### config.mk
export PLATFORM = asap7
export DESIGN_NAME = instr_fetch_unit
export DESIGN_NICKNAME = d
export VERILOG_FILES = /design/src/rtl/fetch_pkg.sv /design/src/rtl/fetch_queue.sv /design/src/rtl/instr_fetch_unit.sv
export SDC_FILE = /design/constraint.sdc
export NUM_CORES = 1
export LEC_CHECK = 0
export BUFFER_PORTS_ARGS = -buffer_cell BUFx2_ASAP7_75t_R
export CAP_MARGIN = 0
export CORE_MARGIN = 1.2
export CORE_UTILIZATION = 50
export CORNER = BC
export CTS_BUF_LIST = BUFx4_ASAP7_75t_R BUFx8_ASAP7_75t_R
export CTS_CLUSTER_DIAMETER = 10
export DETAILED_ROUTE_END_ITERATION = 12
export MAX_ROUTING_LAYER = M5
export PLACE_DENSITY = 0.71
export SYNTH_ARGS = -nofsm -noshare
export SYNTH_HDL_FRONTEND = slang
export SYNTH_HIERARCHICAL = 1
export SYNTH_MINIMUM_KEEP_SIZE = 0
export SYNTH_SLANG_ARGS = --single-unit
export TNS_END_PERCENT = 30
### constraint.sdc
# times in ps, capacitances in fF
create_clock -name clk -period 650 [get_ports clk]
set_clock_uncertainty 15 [all_clocks]
set_input_delay 65 -clock clk [delete_from_list [all_inputs] [get_ports clk]]
set_output_delay 65 -clock clk [all_outputs]
set_load 10 [all_outputs]
### src/rtl/fetch_pkg.sv
// Shared types and defaults for the instruction fetch unit.
package fetch_pkg;

  localparam int unsigned FETCH_ADDR_W   = 16;
  localparam int unsigned FETCH_INSTR_W  = 32;
  localparam logic [15:0] FETCH_RESET_PC = 16'h0000;

  typedef enum logic [1:0] {
    ST_IDLE,
    ST_RUN,
    ST_HALTED
  } fetch_state_e;

  typedef struct packed {
    logic [FETCH_ADDR_W-1:0]  pc;
    logic [FETCH_INSTR_W-1:0] instr;
  } fetch_entry_t;

endpackage

### src/rtl/fetch_queue.sv
// Small synchronous FIFO of fetch entries; flush wins over push.
module fetch_queue #(
  parameter int unsigned WIDTH = 48,
  parameter int unsigned DEPTH = 2
) (
  input  logic                       clk,
  input  logic                       rst_n,
  input  logic                       push,
  input  logic [WIDTH-1:0]           push_data,
  input  logic                       pop,
  input  logic                       flush,
  output logic [WIDTH-1:0]           head_data,
  output logic [$clog2(DEPTH+1)-1:0] count,
  output logic                       full
);

  localparam int unsigned PTR_W = (DEPTH > 1) ? $clog2(DEPTH) : 1;
  localparam int unsigned CNT_W = $clog2(DEPTH + 1);

  logic [WIDTH-1:0] mem_q [DEPTH];
  logic [WIDTH-1:0] mem_d [DEPTH];
  logic [PTR_W-1:0] wr_ptr_q, wr_ptr_d;
  logic [PTR_W-1:0] rd_ptr_q, rd_ptr_d;
  logic [CNT_W-1:0] count_q, count_d;
  logic             do_push, do_pop;

  assign full      = (count_q == CNT_W'(DEPTH));
  assign count     = count_q;
  assign head_data = mem_q[rd_ptr_q];
  assign do_pop    = pop && (count_q != '0);
  assign do_push   = push && (!full || do_pop);

  always_comb begin
    mem_d    = mem_q;
    wr_ptr_d = wr_ptr_q;
    rd_ptr_d = rd_ptr_q;
    count_d  = count_q;
    if (flush) begin
      wr_ptr_d = '0;
      rd_ptr_d = '0;
      count_d  = '0;
    end else begin
      if (do_push) begin
        mem_d[wr_ptr_q] = push_data;
        wr_ptr_d        = wr_ptr_q + PTR_W'(1);
      end
      if (do_pop) begin
        rd_ptr_d = rd_ptr_q + PTR_W'(1);
      end
      case ({do_push, do_pop})
        2'b10:   count_d = count_q + CNT_W'(1);
        2'b01:   count_d = count_q - CNT_W'(1);
        default: count_d = count_q;
      endcase
    end
  end

  always_ff @(posedge clk or negedge rst_n) begin
    if (!rst_n) begin
      for (int unsigned i = 0; i < DEPTH; i++) mem_q[i] <= '0;
      wr_ptr_q <= '0;
      rd_ptr_q <= '0;
      count_q  <= '0;
    end else begin
      mem_q    <= mem_d;
      wr_ptr_q <= wr_ptr_d;
      rd_ptr_q <= rd_ptr_d;
      count_q  <= count_d;
    end
  end

endmodule

### src/rtl/instr_fetch_unit.sv
// Fetch sequencer: PC register, run/halt FSM and the queue feeding decode.
module instr_fetch_unit
  import fetch_pkg::*;
#(
  parameter int unsigned       ADDR_W   = FETCH_ADDR_W,
  parameter int unsigned       INSTR_W  = FETCH_INSTR_W,
  parameter logic [ADDR_W-1:0] RESET_PC = ADDR_W'(FETCH_RESET_PC),
  parameter int unsigned       DEPTH    = 2
) (
  input  logic               clk,
  input  logic               rst_n,
  input  logic               start,
  input  logic               halt,
  input  logic               redirect_valid,
  input  logic [ADDR_W-1:0]  redirect_pc,
  output logic [ADDR_W-1:0]  imem_addr,
  input  logic [INSTR_W-1:0] imem_instr,
  output logic               out_valid,
  input  logic               out_ready,
  output logic [INSTR_W-1:0] out_instr,
  output logic [ADDR_W-1:0]  out_pc,
  output logic               running,
  output logic [15:0]        fetch_count
);

  fetch_state_e               state_q, state_d;
  logic [ADDR_W-1:0]          pc_q, pc_d;
  logic [15:0]                fetch_count_q, fetch_count_d;
  logic                       running_q, running_d;
  logic [$clog2(DEPTH+1)-1:0] q_count;
  logic                       q_full;
  logic                       push, pop;

  assign imem_addr   = pc_q;
  assign running     = running_q;
  assign fetch_count = fetch_count_q;
  assign out_valid   = (q_count != '0);
  assign pop         = out_valid && out_ready;
  // A redirect discards the whole queue, so an accepted head needs no separate pop.
  assign push        = (state_q == ST_RUN) && !redirect_valid && !halt && (!q_full || pop);

  always_comb begin
    state_d = state_q;
    unique case (state_q)
      ST_IDLE:   if (!halt && start) state_d = ST_RUN;
      ST_RUN:    if (halt) state_d = ST_HALTED;
      ST_HALTED: if (!halt && start) state_d = ST_RUN;
      default:   state_d = ST_IDLE;
    endcase
    running_d = (state_d == ST_RUN);

    pc_d          = pc_q;
    fetch_count_d = fetch_count_q;
    if (redirect_valid) begin
      pc_d = redirect_pc;
    end else if (push) begin
      pc_d          = pc_q + ADDR_W'(1);
      fetch_count_d = fetch_count_q + 16'd1;
    end
  end

  always_ff @(posedge clk or negedge rst_n) begin
    if (!rst_n) begin
      state_q       <= ST_IDLE;
      running_q     <= 1'b0;
      pc_q          <= RESET_PC;
      fetch_count_q <= '0;
    end else begin
      state_q       <= state_d;
      running_q     <= running_d;
      pc_q          <= pc_d;
      fetch_count_q <= fetch_count_d;
    end
  end

  fetch_queue #(
    .WIDTH (ADDR_W + INSTR_W),
    .DEPTH (DEPTH)
  ) u_queue (
    .clk       (clk),
    .rst_n     (rst_n),
    .push      (push),
    .push_data ({pc_q, imem_instr}),
    .pop       (pop),
    .flush     (redirect_valid),
    .head_data ({out_pc, out_instr}),
    .count     (q_count),
    .full      (q_full)
  );

endmodule

Yosys cells after proc, flatten, opt, wreduce, memory -nomap -nowiden

Cells that the tools add are included.

Bits in registers: 135
Bits of input ports: 54
Output and inout port bits: 82
Word-level logic and storage cells: 66

Add/sub/neg operators: 6
Magnitude comparators: 3
Equality and inequality tests: 6
Mux-type cells: 17
Bitwise gates (word level): 3
Reductions and logical operators: 22

Operator list:

| kind                                                        | number |
|---|---|
| two-way mux 48 bit                                          | 4 |
| bitwise mux 96 bit                                          | 1 |
| demux 48 bit (select 1 bit)                                 | 1 |
| adder 16 x 1 -> 16 bit (second input constant)              | 2 |
| two-way mux 16 bit                                          | 2 |
| logical AND 1 bit                                           | 8 |
| one-hot mux 2 bit (2 select lines)                          | 2 |
| nonzero test 2 bit                                          | 4 |
| equality test 2 x 1 -> 1 bit (second input constant)        | 3 |
| equality test 2 bit (second input constant)                 | 3 |
| two-way mux 2 bit                                           | 3 |
| >= comparator 2 bit (second input constant)                 | 2 |
| two-way mux 1 bit                                           | 4 |
| inverter 1 -> 2 bit                                         | 2 |
| AND reduction 2 bit                                         | 2 |
| zero test 1 bit                                             | 3 |
| nonzero test 3 bit                                          | 1 |
| adder 1 bit (second input constant)                         | 2 |
| adder 2 x 1 -> 2 bit (second input constant)                | 1 |
| zero test 2 bit                                             | 1 |
| logical OR 1 bit                                            | 2 |
| less-than comparator 2 x 1 -> 1 bit (second input constant) | 1 |
| OR reduction 2 bit                                          | 1 |
| subtractor 2 x 1 -> 2 bit (second input constant)           | 1 |
| inverter 1 bit                                              | 1 |

Longest topological paths before layout

Gate-level depths: netlist of the first run.

Depth after elaboration: 8
Depth in mapped cells: 11
Depth with buffers taken out: 9

By module

The synthesis of the first run kept the hierarchy.

Modules (own cells, without submodules):

| module           | times used | cells each | area an instance (um^2) | sequential area each (um^2) |
|---|---|---|---|---|
| fetch_queue      | 1          | 505        | 74.927                  | 37.908 |
| instr_fetch_unit | 1          | 197        | 27.994                  | 12.889 |

Worst setup path after synthesis of the first run

Ideal clock, no wire load.

Kind: reg-to-reg
Start: register u_queue.count_q[1] (netlist: u_queue/count[1])
End: register u_queue/mem_q[27] (netlist bit)
Setup time: 14.6 ps
Data arrival time: 257.5 ps
Required time: 620.4 ps
Path slack: 362.8 ps
Cell stages (with the launch flop): 12
Buffers on the path: 2
Clock period less this slack: 287.2 ps
Cells stage by stage: DFFASRHQNx1 -> INVx2 -> AND2x2 -> AO211x2 -> OR2x4 -> INVx2 -> INVx2 -> OR3x1 -> NOR2x1 -> BUFx3 -> BUFx3 -> OA21x2

Word-level cells in the longest chain between the ends: 6
Elaborated cells between the ends (all ways): 10
Those cells by class: 1 x eq/ne; 9 x reduce/logical

Ends and longest elaborated chain:

| element                       | RTL line               | text |
|---|---|---|
| from (decl)                   | fetch_queue.sv:24      | `logic [CNT_W-1:0] count_q, count_d;` |
| from (signal assigned)        | fetch_queue.sv:68      | `count_q <= count_d;` |
| equality test 2 bit           | fetch_queue.sv:27      | `assign full = (count_q == CNT_W'(DEPTH));` |
| named net q_full              | instr_fetch_unit.sv:31 | `logic q_full;` |
| zero test 1 bit               | instr_fetch_unit.sv:40 | `assign push = (state_q == ST_RUN) && !redirect_valid && !halt && (!q_full \|\| pop);` |
| logical OR 1 bit              | instr_fetch_unit.sv:40 |  |
| logical AND 1 bit             | instr_fetch_unit.sv:40 |  |
| named net push                | instr_fetch_unit.sv:32 | `logic push, pop;` |
| logical AND 1 bit             | fetch_queue.sv:31      | `assign do_push = push && (!full \|\| do_pop);` |
| AND reduction 2 bit (no line) | n/a                    |  |
| to (signal assigned)          | fetch_queue.sv:65      | `mem_q <= mem_d;` |
| to (decl)                     | fetch_queue.sv:20      | `logic [WIDTH-1:0] mem_q [DEPTH];` |

The timed path passes the listed nets, and every way through them passes these cells.
A chain may end at the register's enable or synchronous reset.

Worst setup path after layout of the first run

Start: register u_queue.count_q[1] (netlist: u_queue/count[1])
End: register u_queue/mem_q[3] (netlist bit)

The elaborated chain is that of the path after synthesis.

==> results of run 1 <==
## power breakdown
group          total (mW)  internal [mW]  switching [mW]
registers           0.420          0.359          0.0609
clock network       0.264          0.146           0.118
logic               0.540          0.207           0.333
total                1.22          0.711           0.512
## synthesized netlist by cell type, drive strengths merged (3+ instances only)
cell type	instances	share of area, %
OAI21	6	0.68
AND3	5	0.54
AND2	16	1.4
AO221	3	0.42
AOI21	49	5.6
OR3	65	5.6
INV	94	4.1
AO21	66	5.9
AO32	3	0.34
OR2	8	0.71
NOR2	4	0.34
BUF	49	4.3
OR4	13	1.3
OA21	101	10
OR5	3	0.34
DFFASRHQN	134	49
NAND2	50	4.2
XNOR2	21	3.3
## critical path, stage by stage (launching register included)
cell                     delay [ps]
DFFASRHQNx1_ASAP7_75t_R          56
INVx2_ASAP7_75t_R                17
AND2x2_ASAP7_75t_R               20
AO211x2_ASAP7_75t_R              35
OR2x4_ASAP7_75t_R                40
INVx2_ASAP7_75t_R                21
INVx2_ASAP7_75t_R                12
OR3x1_ASAP7_75t_R                22
BUFx3_ASAP7_75t_R                35
NOR2x1_ASAP7_75t_R              141
OA21x2_ASAP7_75t_R               38
## metrics by stage
step	setup WS (ps)	total power [mW]	area, sq um	utilization (%)
floorplan	363	0.864	109	-
global placement	164	0.965	118	58.8
detailed placement	161	0.967	118	58.8
CTS	163	1.23	122	60.9
global route	144	1.26	122	60.9
finish	165	1.22	122	60.9
## kinds of logic (layout without fill, tap and decap cells)
group	after synthesis	in the layout	synth area share, %
compound gates	234	234	23.9
buf+inv	143	266	8.34
simple gates	166	166	14.7
flops	134	134	49.4
other cells	2	134	0.0850
xor+xnor	23	23	3.64
## worst max path at each step
stage                                 startpoint                             to  slack, ps
global route        u_queue/count[1]$_DFFE_PN0P_  u_queue/mem_q[28]$_DFFE_PN0P_        144
detailed placement                          halt  u_queue/mem_q[27]$_DFFE_PN0P_        161
CTS                 u_queue/count[1]$_DFFE_PN0P_  u_queue/mem_q[28]$_DFFE_PN0P_        163
global placement                            halt  u_queue/mem_q[31]$_DFFE_PN0P_        164
finish              u_queue/count[1]$_DFFE_PN0P_   u_queue/mem_q[3]$_DFFE_PN0P_        165
floorplan           u_queue/count[1]$_DFFE_PN0P_  u_queue/mem_q[27]$_DFFE_PN0P_        363
## cell type report
cell class / instances / area (sq um) / area share, %
sequential: 134 / 50.8 / 41.7
multi-input combinational: 423 / 43.4 / 35.6
timing repair buffer: 140 / 10.3 / 8.48
tie: 134 / 5.86 / 4.81
inverter: 94 / 4.20 / 3.44
clock buffer: 22 / 3.56 / 2.92
tap: 104 / 3.03 / 2.49
clock inverter: 10 / 0.656 / 0.538
## registers in the layout (all words and copies together) (netlist names)
| name | flops |
|---|---|
| running | 1 |
| u_queue/mem_q | 96 |
| imem_addr | 16 |
| u_queue/count | 2 |
| state_q | 1 |
| fetch_count | 16 |
| u_queue/rd_ptr_q | 1 |
| u_queue/wr_ptr_q | 1 |
## per-layer routing
| layer | track usage [%] | part of all wire [%] |
|---|---|---|
| M7 | - | 0 |
| M6 | - | 0 |
| M5 | 3.00 | 3.7 |
| M4 | 2.92 | 10 |
| M3 | 17.3 | 47 |
| M2 | 22.3 | 39 |
==> results by stage, run 1 <==
Status:
- The run finished with clean final reports.

Finish:
- The share of final-layout standard cells stronger than drive strength 1 is between 30% and 40%.
- The post-layout net count is 998.
- Fill cells in the final layout number around 1100.
- The library cells used most frequently in the layout, excluding fill and tap cells, are 135 x BUFx2_ASAP7_75t_R, 134 x DFFASRHQNx1_ASAP7_75t_R, 134 x TIEHIx1_ASAP7_75t_R.
- The number of inserted diodes is 0.
- The commonest non-fill, non-tap cell in the layout is BUFx2_ASAP7_75t_R.
- The count of cells in the finished layout, fillers not included, comes to 1061.
- The growth of design area from synthesis to finish is 18.4%.

Timing:
- After layout, the worst path uses 74.5% of the clock period.
- The minimum hold slack is 4.68 ps.
- Setup repair after global routing left no endpoint under its margin.
- The worst pin sits at a relative slew slack of around 15%.
- At the pin with the least slew margin, the transition time is 272 ps.
- The final-report max-slew violation count is 0.
- The number of endpoints with negative hold slack in the final report is 0.
- For the final routed database, the setup TNS stands at 0 ps.
- The shortest period the worst path allows is 485 ps.
- Setup violations remaining at the end of the flow were counted as 0.
- The achievable clock frequency is 2.06 GHz.

CTS:
- The clock-pin transition on the worst setup and hold timing paths is 12 ps.
- The tree is rooted in a BUFx4_ASAP7_75t_R.
- The maximum clock insertion buffer count is 2.
- The number of post-CTS setup repair buffers is 0.
- The number of hold buffers added after CTS was 0.
- TritonCTS built the clock tree.
- The H-tree was split into 4 levels.
- At the later pin of the worst-skew pair, clock insertion delay measures around 57 ps.
- The number of resized instances in the post-cts repair step is 0.
- The number of CTS-inserted buffers is 17.
- The number of sinks driven by the clock tree is ~130.

Route:
- The residual DRC count is 0.
- The final route contains 7271 vias.
- The via density per instance is 6.85.
- After detailed routing, the M3 layer carries 1000 um of wire.
- After the first detailed-routing iteration, the DRC count stood at between 150 and 200.
- The wire length on M4 is roughly 210 um.
- The routed length per placed instance is 2.02 um.
- The detailed router put a total of around 850 um of wire on M2.
- The final layout contains routed wiring with a total length of 2140 um.
- The total iterations of the first detailed-routing run is 4.
- The final antenna-violating net count is 0.

Worst setup path:
- For the worst setup path, the data arrival time is 511 ps.
- The depth of the worst register-to-register path is 10.
- The worst setup path is of the flip-flop to flip-flop kind.
- STA classifies the critical path endpoint as a flip-flop.
- The critical register-to-register path startpoint is u_queue/count[1]$_DFFE_PN0P_.
- STA classifies the critical path startpoint as a flip-flop.
- Along the worst path, the maximum fanout reaches 49.
- In this run the register-to-register setup slack is 165 ps.
- The data required time of the worst path is 677 ps.
- The worst reg2reg path endpoint is u_queue/mem_q[3]$_DFFE_PN0P_.

Synth:
- The commonest register cell after synthesis is DFFASRHQNx1_ASAP7_75t_R.
- Synthesis produced a netlist whose cell count is between 700 and 800.
- The count of cell types in the netlist is 38.
- The total number of yosys warnings is 33.
- The fraction of registers with async set/reset is 100%.
- The count of state elements after synthesis is 134.
- The post-synthesis cell area is 103 sq um.
- The average instance in the mapped netlist occupies 0.147 sq um.
- For this run, the register share of the synthesized area comes to 49.4%.

Hold path:
- The type of the most critical hold path is primary input to flip-flop.
- The worst hold path passes through 2 cells.
- The path with the worst hold slack has its endpoint at imem_addr[0]$_DFFE_PN0P_.
- In this run the most critical hold path is launched from redirect_pc[0].

GRT:
- The maximum number of pins on one net before global-route repair is 76.
- Global routing used 12.0% of the available tracks across all layers.
- The number of global-route vias before repair is 6594.
- The total congestion overflow is 0.
- The wire length of the first global-routing pass is approximately 3400 um.

Floorplanning:
- The number of top-level pins is ~140.
- The region available for standard cell placement spans 200 sq um.
- The initial cell density of the core is 51.4%.
- In this run the vertical extent of the chip is between 15 and 20 um.
- The die covers 280 sq um.
- In this run the horizontal extent of the chip is approximately 17 um.
- The number of standard-cell rows in the floorplan is 52.

Power and ir drop:
- The leakage component of the power is between 50 and 60 nW.
- The power density of the placed cells is 10000 nW/um^2.
- The largest vdd supply drop is 3.17 mV.

Placed design:
- Detailed placement ended at an HPWL of 1400 um.
- Routability-driven placement finished with a final weighted congestion of 0.583.
- The number of buffer cells added on primary ports is 135.
- The number of placed instances, taps included, is 1028.

Job:
- The tool flagged a number of max-cap violations equal to 0.
No activity file was read; power rests on OpenSTA's default activity.
==> run 2: changes to the inputs <==
clock period = 460 ps   (was 650 ps; I/O delays follow)
==> results by stage, run 2 (same netlist as run 1, synthesis figures left out) <==
Status:
- The run finished with clean final reports.

Floorplanning:
- The die extent in x was 16.7 um (unchanged).
- The die outline area was 280 sq um (unchanged).
- The initial cell density of the core was 51.4% (unchanged).
- The vertical die dimension came to 16.7 um (unchanged).
- The number of top-level pins is 136 (unchanged).
- The core area is 200 sq um (unchanged).
- The number of standard-cell rows in the floorplan is 52 (unchanged).

Finish:
- Relative to the synthesized area, the layout overhead comes to 25.1%.
- The share of final-layout standard cells stronger than drive strength 1 came to 42.2% (+5.6 points).
- The post-layout net count is 1091 (+9.3%).
- The utilization after layout is 64.3% (+3.4 points).
- Leaving out fill and tap cells, the most frequent cells in the layout are 223 x BUFx2_ASAP7_75t_R, 134 x DFFASRHQNx1_ASAP7_75t_R, 134 x TIEHIx1_ASAP7_75t_R.
- The number of inserted diodes is 0 (unchanged).
- Counting flops per register, the top entry is u_queue/mem_q.
- Leaving out fill and tap cells, the most frequent cell in the layout is BUFx2_ASAP7_75t_R.
- The flip-flop count of the largest register, all copies and words added is 96 (unchanged).
- The final-layout fill cell count is 1137 (+2.6%).

Route:
- The initial detailed-routing violation count is 195 (+15%).
- The length of routed wiring on M2 was 870 um (+3.0%).
- The via density per instance is 6.69 (-2.3%).
- The total M3 wirelength after detailed routing is 1070 um (+7.0%).
- The routed length per placed instance is 1.95 um (-3.5%).
- The wire length on M4 came to 225 um (+5.1%).
- The final antenna-violating net count is 0 (unchanged).
- The routed wire length is 2250 um (+5.0%).
- The overall via count from detail_route is 7725 (+6.2%).
- The total iterations of the first detailed-routing run is 4 (unchanged).
- The residual DRC count was 0 (unchanged).

Placed design:
- The number of buffer cells added on primary ports was 135 (unchanged).
- The final weighted congestion in routability-driven placement is 0.581 (-0.39%).
- The final HPWL from detailed placement is 1420 um (+1.4%).

CTS:
- The number of levels the H-tree was split into is 4 (unchanged).
- TritonCTS built the clock tree.
- The clock latency at the later pin of the worst-skew pair is 57 ps (about the same).
- The clock-pin transition on the worst setup and hold timing paths is 13 ps (about the same).
- The maximum clock insertion buffer count is 2 (unchanged).
- The number of post-CTS setup repair buffers was 0 (unchanged).
- The root buffer cell chosen for the clock tree is BUFx4_ASAP7_75t_R.
- The number of resized instances in the post-cts repair step was 0 (unchanged).
- The number of CTS-inserted buffers is 17 (unchanged).
- The post-cts hold buffer count is 84 (+84).
- The number of sinks driven by the clock tree is 134 (unchanged).

Timing:
- The aggregate negative setup slack was 0 ps (unchanged).
- The number of setup violations in the final report was 0 (unchanged).
- The shortest period the worst path allows is 356 ps (-129 ps).
- The minimum hold slack is 3.59 ps (-1.09 ps).
- The actual slew at the worst max-slew pin was 181 ps (-91.4 ps).
- The relative slew slack is 43.6% (+29 points).
- The achievable clock frequency was 2.81 GHz (+36%).
- The post-route clock period utilization is 77.4% (+2.8 points).
- The number of endpoints with negative hold slack in the final report is 0 (unchanged).
- The final-report max-slew violation count is 0 (unchanged).
- Setup repair after global routing left no endpoint under its margin.

GRT:
- The maximum number of pins on one net before global-route repair is 77 (+1.3%).
- The total routing resource utilization after global routing is 12.6% (+0.57 points).
- The total congestion overflow is 0 (unchanged).
- The wire length of the first global-routing pass is 3530 um (+4.6%).
- The number of global-route vias before repair is 7086 (+7.5%).

Power and ir drop:
- The leakage component of the power is 60.6 nW (+7.7%).
- The post-route total power was 1.75 mW (+43%).
- The largest vdd supply drop is 3.62 mV (+14%).
- The power density of the placed cells is 13600 nW/um^2 (+35%).

Worst setup path:
- The kind of end point of the critical path is a flip-flop.
- The startpoint type of the worst setup path is a flip-flop.
- The data required time of the worst path is 487 ps (-189 ps).
- The top fanout value on the critical path was 48 (-2.0%).
- The kind of critical path is flip-flop to flip-flop.
- The arrival time reported for the critical path endpoint is 383 ps (-128 ps).

Job:
- The reported max-cap violation count is 0 (unchanged).

Hold path:
- The worst hold path belongs to the class primary input to asynchronous set/reset pin.
[run 2: cell types whose count changed in the layout (fill, tap and decap cells not counted)]
cell               previous run  this run
BUFx2_ASAP7_75t_R           135       223
INVx2_ASAP7_75t_R             8        10
BUFx3_ASAP7_75t_R             4         9
INVx4_ASAP7_75t_R             1         3
INVx3_ASAP7_75t_R             5         1
[run 2: where the power goes]
group / total (mW) / internal, mW / switching, mW
Clock: 0.374 / 0.205 / 0.168
Combinational: 0.781 / 0.306 / 0.475
Sequential: 0.592 / 0.506 / 0.0859
[run 2: cell type report]
type                       instances  area [sq um]  area share (%)
sequential                       134          50.8            39.5
multi-input combinational        423          43.4            33.7
timing repair buffer             233          17.2            13.4
tie                              134          5.86            4.55
inverter                          94          4.20            3.26
clock buffer                      22          3.56            2.76
tap                              104          3.03            2.36
clock inverter                    10         0.656           0.510
[run 2: metrics by stage]
| stage | setup slack (ps) | instances | instance area [sq um] |
|---|---|---|---|
| final | 104 | 1154 | 129 |
| after global routing | 95.4 | 1154 | 129 |
| after CTS | 108 | 1149 | 128 |
| after detailed placement | 111 | 1033 | 118 |
| after global placement | 113 | 1033 | 118 |
| after floorplan | 173 | 834 | 109 |
[run 2: worst max-delay path, cell delays in order (launching register included)]
cell	delay [ps]
DFFASRHQNx1_ASAP7_75t_R	56
INVx2_ASAP7_75t_R	17
AND2x2_ASAP7_75t_R	20
AO211x2_ASAP7_75t_R	34
OR2x4_ASAP7_75t_R	40
INVx2_ASAP7_75t_R	21
INVx2_ASAP7_75t_R	12
OR3x1_ASAP7_75t_R	25
NOR2x1_ASAP7_75t_R	8
BUFx3_ASAP7_75t_R	46
OA21x2_ASAP7_75t_R	29
[run 2: final timing paths]
path,start,endpoint,slack [ps],cells past startpoint
max in group asynchronous,rst_n,u_queue/mem_q[36]$_DFFE_PN0P_,304,3
max reg2reg,u_queue/count[1]$_DFFE_PN0P_,u_queue/mem_q[29]$_DFFE_PN0P_,104,10
max,u_queue/count[1]$_DFFE_PN0P_,u_queue/mem_q[29]$_DFFE_PN0P_,104,10
min,rst_n,u_queue/mem_q[31]$_DFFE_PN0P_,4,2
min in group clk,redirect_pc[8],imem_addr[8]$_DFFE_PN0P_,4,3
min reg2reg,fetch_count[15]$_DFFE_PN0P_,fetch_count[15]$_DFFE_PN0P_,27,2
[run 2: metal layers]
metal / GRT usage [%] / part of all wire [%]
M2: 23.4 / 39
M3: 18.8 / 48
M4: 2.43 / 10
M5: 2.96 / 3.6
M6: - / 0
M7: - / 0
==> run 3: changes to the inputs <==
clock period = 350 ps   (was 460 ps; I/O delays follow)
==> results by stage, run 3 (same netlist as run 1, synthesis figures left out) <==
Timing:
- The relative slew slack was 46.8% (+3.3 points).
- The final-report max-slew violation count came to 0 (unchanged).
- The number of endpoints with negative hold slack in the final report was 0 (unchanged).
- The actual slew at the worst max-slew pin is 170 ps (-10.5 ps).
- The achievable clock frequency is 3.03 GHz (+7.8%).
- The aggregate negative setup slack came to 0 ps (unchanged).
- The post-route clock period utilization is 94.3% (+17 points).
- Setup repair after global routing left no endpoint under its margin.
- The number of setup violations in the final report was 0 (unchanged).
- The shortest period the worst path allows is 330 ps (-25.7 ps).

Power and ir drop:
- The cell-internal power came to 1.37 mW (+35%).
- The leakage component of the power was 63.4 nW (+4.5%).
- The largest vdd supply drop is 4.77 mV (+32%).
- The clock group share of total power is 21.2% (-0.2 points).
- The net switching fraction of the power is 41.8% (+0.081 points).
- The sequential share of power was 33.1% (-0.8 points).
- The switching power is 0.987 mW (+35%).
- The power density of the placed cells is 17700 nW/um^2 (+31%).
- The combinational cell fraction of total power is 45.7% (+1.0 points).

GRT:
- The wire length of the first global-routing pass came to 3620 um (+2.8%).
- The total routing resource utilization after global routing was 12.8% (+0.22 points).
- The total congestion overflow came to 0 (unchanged).
- The number of global-route vias before repair is 7420 (+4.7%).
- The maximum number of pins on one net before global-route repair is 63 (-18%).

Worst setup path:
- The arrival time reported for the critical path endpoint came to 358 ps (-25 ps).
- The cell family with the largest share of critical-path delay is compound AO/OA/AOI/OAI gates.
- The worst setup path is launched from a flip-flop.
- The top fanout value on the critical path is 48 (unchanged).
- The count of buffer and inverter cells on the critical path is 3 (-1).
- The cell type with the highest occurrence count on the critical path is INVx2_ASAP7_75t_R.
- The setup path with the least slack is of type flip-flop to flip-flop.
- The kind of end point of the critical path is a flip-flop.
- The data required time of the worst path is 378 ps (-110 ps).
- The critical path goes through INVx2 > AND2x2 > AO211x2 > OR2x4 > INVx2 > OA31x2 > AND2x4 > AO21x2 > BUFx2.
- The slowest stage of the critical path belongs to the cell DFFASRHQNx1_ASAP7_75t_R.
- The maximum single-stage delay on the critical path was 56 ps (about the same).

CTS:
- The clock latency at the later pin of the worst-skew pair was 58 ps (about the same).
- The maximum clock insertion buffer count is 2 (unchanged).
- The number of sinks driven by the clock tree is 134 (unchanged).
- The number of levels the H-tree was split into is 4 (unchanged).
- TritonCTS built the clock tree.
- The clock-pin transition on the worst setup and hold timing paths is 13 ps (about the same).
- The number of resized instances in the post-cts repair step is 0 (unchanged).
- The number of CTS-inserted buffers was 17 (unchanged).
- The number of post-CTS setup repair buffers is 0 (unchanged).
- The root buffer cell is BUFx4_ASAP7_75t_R.

Floorplanning:
- The die extent in x is 16.7 um (unchanged).
- The core area came to 200 sq um (unchanged).
- The initial cell density of the core is 51.4% (unchanged).
- The number of standard-cell rows in the floorplan came to 52 (unchanged).
- The number of top-level pins is 136 (unchanged).
- The vertical die dimension is 16.7 um (unchanged).
- The die outline area is 280 sq um (unchanged).

Placed design:
- The final HPWL from detailed placement was 1440 um (+1.8%).
- The final weighted congestion in routability-driven placement is 0.568 (-2.2%).
- The cell area reported after detailed placement was 119 sq um (+0.44%).
- The number of buffer cells added on primary ports came to 135 (unchanged).

Route:
- The total iterations of the first detailed-routing run is 3 (-1).
- The overall via count from detail_route is 7795 (+0.91%).
- The routed length per placed instance is 1.86 um (-4.2%).
- The final antenna-violating net count came to 0 (unchanged).
- The via density per instance came to 6.46 (-3.5%).
- The uppermost metal layer occupied by signal nets is M5.
- The length of routed wiring on M2 is 847 um (-2.6%).
- The routed wire length came to 2250 um (+0.18%).
- The initial detailed-routing violation count came to 215 (+10%).
- The residual DRC count is 0 (unchanged).
- The wire length on M4 came to 228 um (+1.3%).
- The total M3 wirelength after detailed routing was 1100 um (+2.9%).

Finish:
- The most flop-heavy register is u_queue/mem_q.
- The area of the multi-input gates is 43.4 sq um (unchanged).
- The growth of design area from synthesis to finish is 29.2%.
- The library cells used most frequently in the layout, excluding fill and tap cells, are 272 x BUFx2_ASAP7_75t_R, 134 x DFFASRHQNx1_ASAP7_75t_R, 134 x TIEHIx1_ASAP7_75t_R.
- The summed area of non-filler cells in the final layout is 133 sq um (+3.3%).
- The share of final-layout standard cells stronger than drive strength 1 was 45.0% (+2.8 points).
- The flip-flop count of the largest register, all copies and words added is 96 (unchanged).
- The number of inserted diodes is 0 (unchanged).
- The register area is 50.8 sq um (unchanged).
- The final-layout fill cell count is 1087 (-4.4%).
- The post-layout net count is 1144 (+4.9%).
- Leaving out fill and tap cells, the most frequent cell in the layout is BUFx2_ASAP7_75t_R.

Status:
- The flow ran to the end, and the final reports show no timing, DRC or antenna violations.

Hold path:
- In this run the worst hold path is classified as primary input to flip-flop.

Job:
- The reported max-cap violation count is 0 (unchanged).
run 3: changes by cell type in the layout (fill, tap and decap cells not counted):
| cell | before | now |
|---|---|---|
| BUFx3_ASAP7_75t_R | 9 | 10 |
| INVx2_ASAP7_75t_R | 10 | 4 |
| INVx5_ASAP7_75t_R | 0 | 2 |
| BUFx6f_ASAP7_75t_R | 1 | 4 |
| INVx3_ASAP7_75t_R | 1 | 7 |
| BUFx4_ASAP7_75t_R | 4 | 2 |
| BUFx2_ASAP7_75t_R | 223 | 272 |
run 3: layer usage:
layer | vias to the layer above | track usage (%)
M1 | 2969 | -
M2 | 4239 | 23.2
M3 | 505 | 19.4
M4 | 82 | 3.04
M5 | 0 | 2.75
M6 | 0 | -
M7 | - | -
run 3: final cells by class:
| type | instances | share of cell area [%] |
|---|---|---|
| tap | 104 | 2.28 |
| clock buffer | 20 | 2.52 |
| multi-input combinational | 423 | 32.7 |
| clock inverter | 12 | 0.713 |
| tie | 134 | 4.41 |
| timing repair buffer | 286 | 16.0 |
| inverter | 94 | 3.16 |
| sequential | 134 | 38.2 |
run 3: worst paths after layout:
kind / from / to / slack [ps] / cells after the start
max: u_queue/count[1]$_DFFE_PN0P_ / u_queue/mem_q[79]$_DFFE_PN0P_ / 20 / 9
max in group asynchronous: rst_n / u_queue/mem_q[71]$_DFFE_PN0P_ / 263 / 4
min reg2reg: fetch_count[15]$_DFFE_PN0P_ / fetch_count[15]$_DFFE_PN0P_ / 28 / 2
min: imem_instr[31] / u_queue/mem_q[31]$_DFFE_PN0P_ / 3 / 4
min in group asynchronous: rst_n / u_queue/mem_q[46]$_DFFE_PN0P_ / 6 / 4
max reg2reg: u_queue/count[1]$_DFFE_PN0P_ / u_queue/mem_q[79]$_DFFE_PN0P_ / 20 / 9
run 3: power by group through the flow:
stage                     registers (mW)  clock network [mW]  logic, mW
final                              0.780               0.500       1.08
after global routing               0.789               0.523       1.12
after CTS                          0.780               0.503       1.08
after detailed placement           0.791                   0       1.01
after global placement             0.789                   0       1.00
after floorplan                    0.777                   0      0.828
run 3: per-stage QoR:
stage,util [%],hold slack (ps),cells,worst slack [ps],power [mW]
finish,66.4,2.83,1207,19.8,2.36
global route,66.4,0.0834,1207,11.9,2.43
CTS,66.2,0.0981,1200,24.7,2.36
detailed placement,59.2,27.7,1037,37.6,1.80
global placement,59.2,27.5,1037,40.0,1.79
floorplan,-,3.10,834,62.8,1.61
run 3: tightest hold or removal path, stage by stage:
cell and delay (ps):
BUFx2_ASAP7_75t_R 10, BUFx2_ASAP7_75t_R 13, OR3x1_ASAP7_75t_R 18, OA21x2_ASAP7_75t_R 12
run 3: what timing repair did:
| item | in CTS | in global routing |
|---|---|---|
| hold buffers | 131 | 7 |
| hold endpoints to repair | 123 | 7 |
| endpoints found under the setup margin | 0 | 0 |
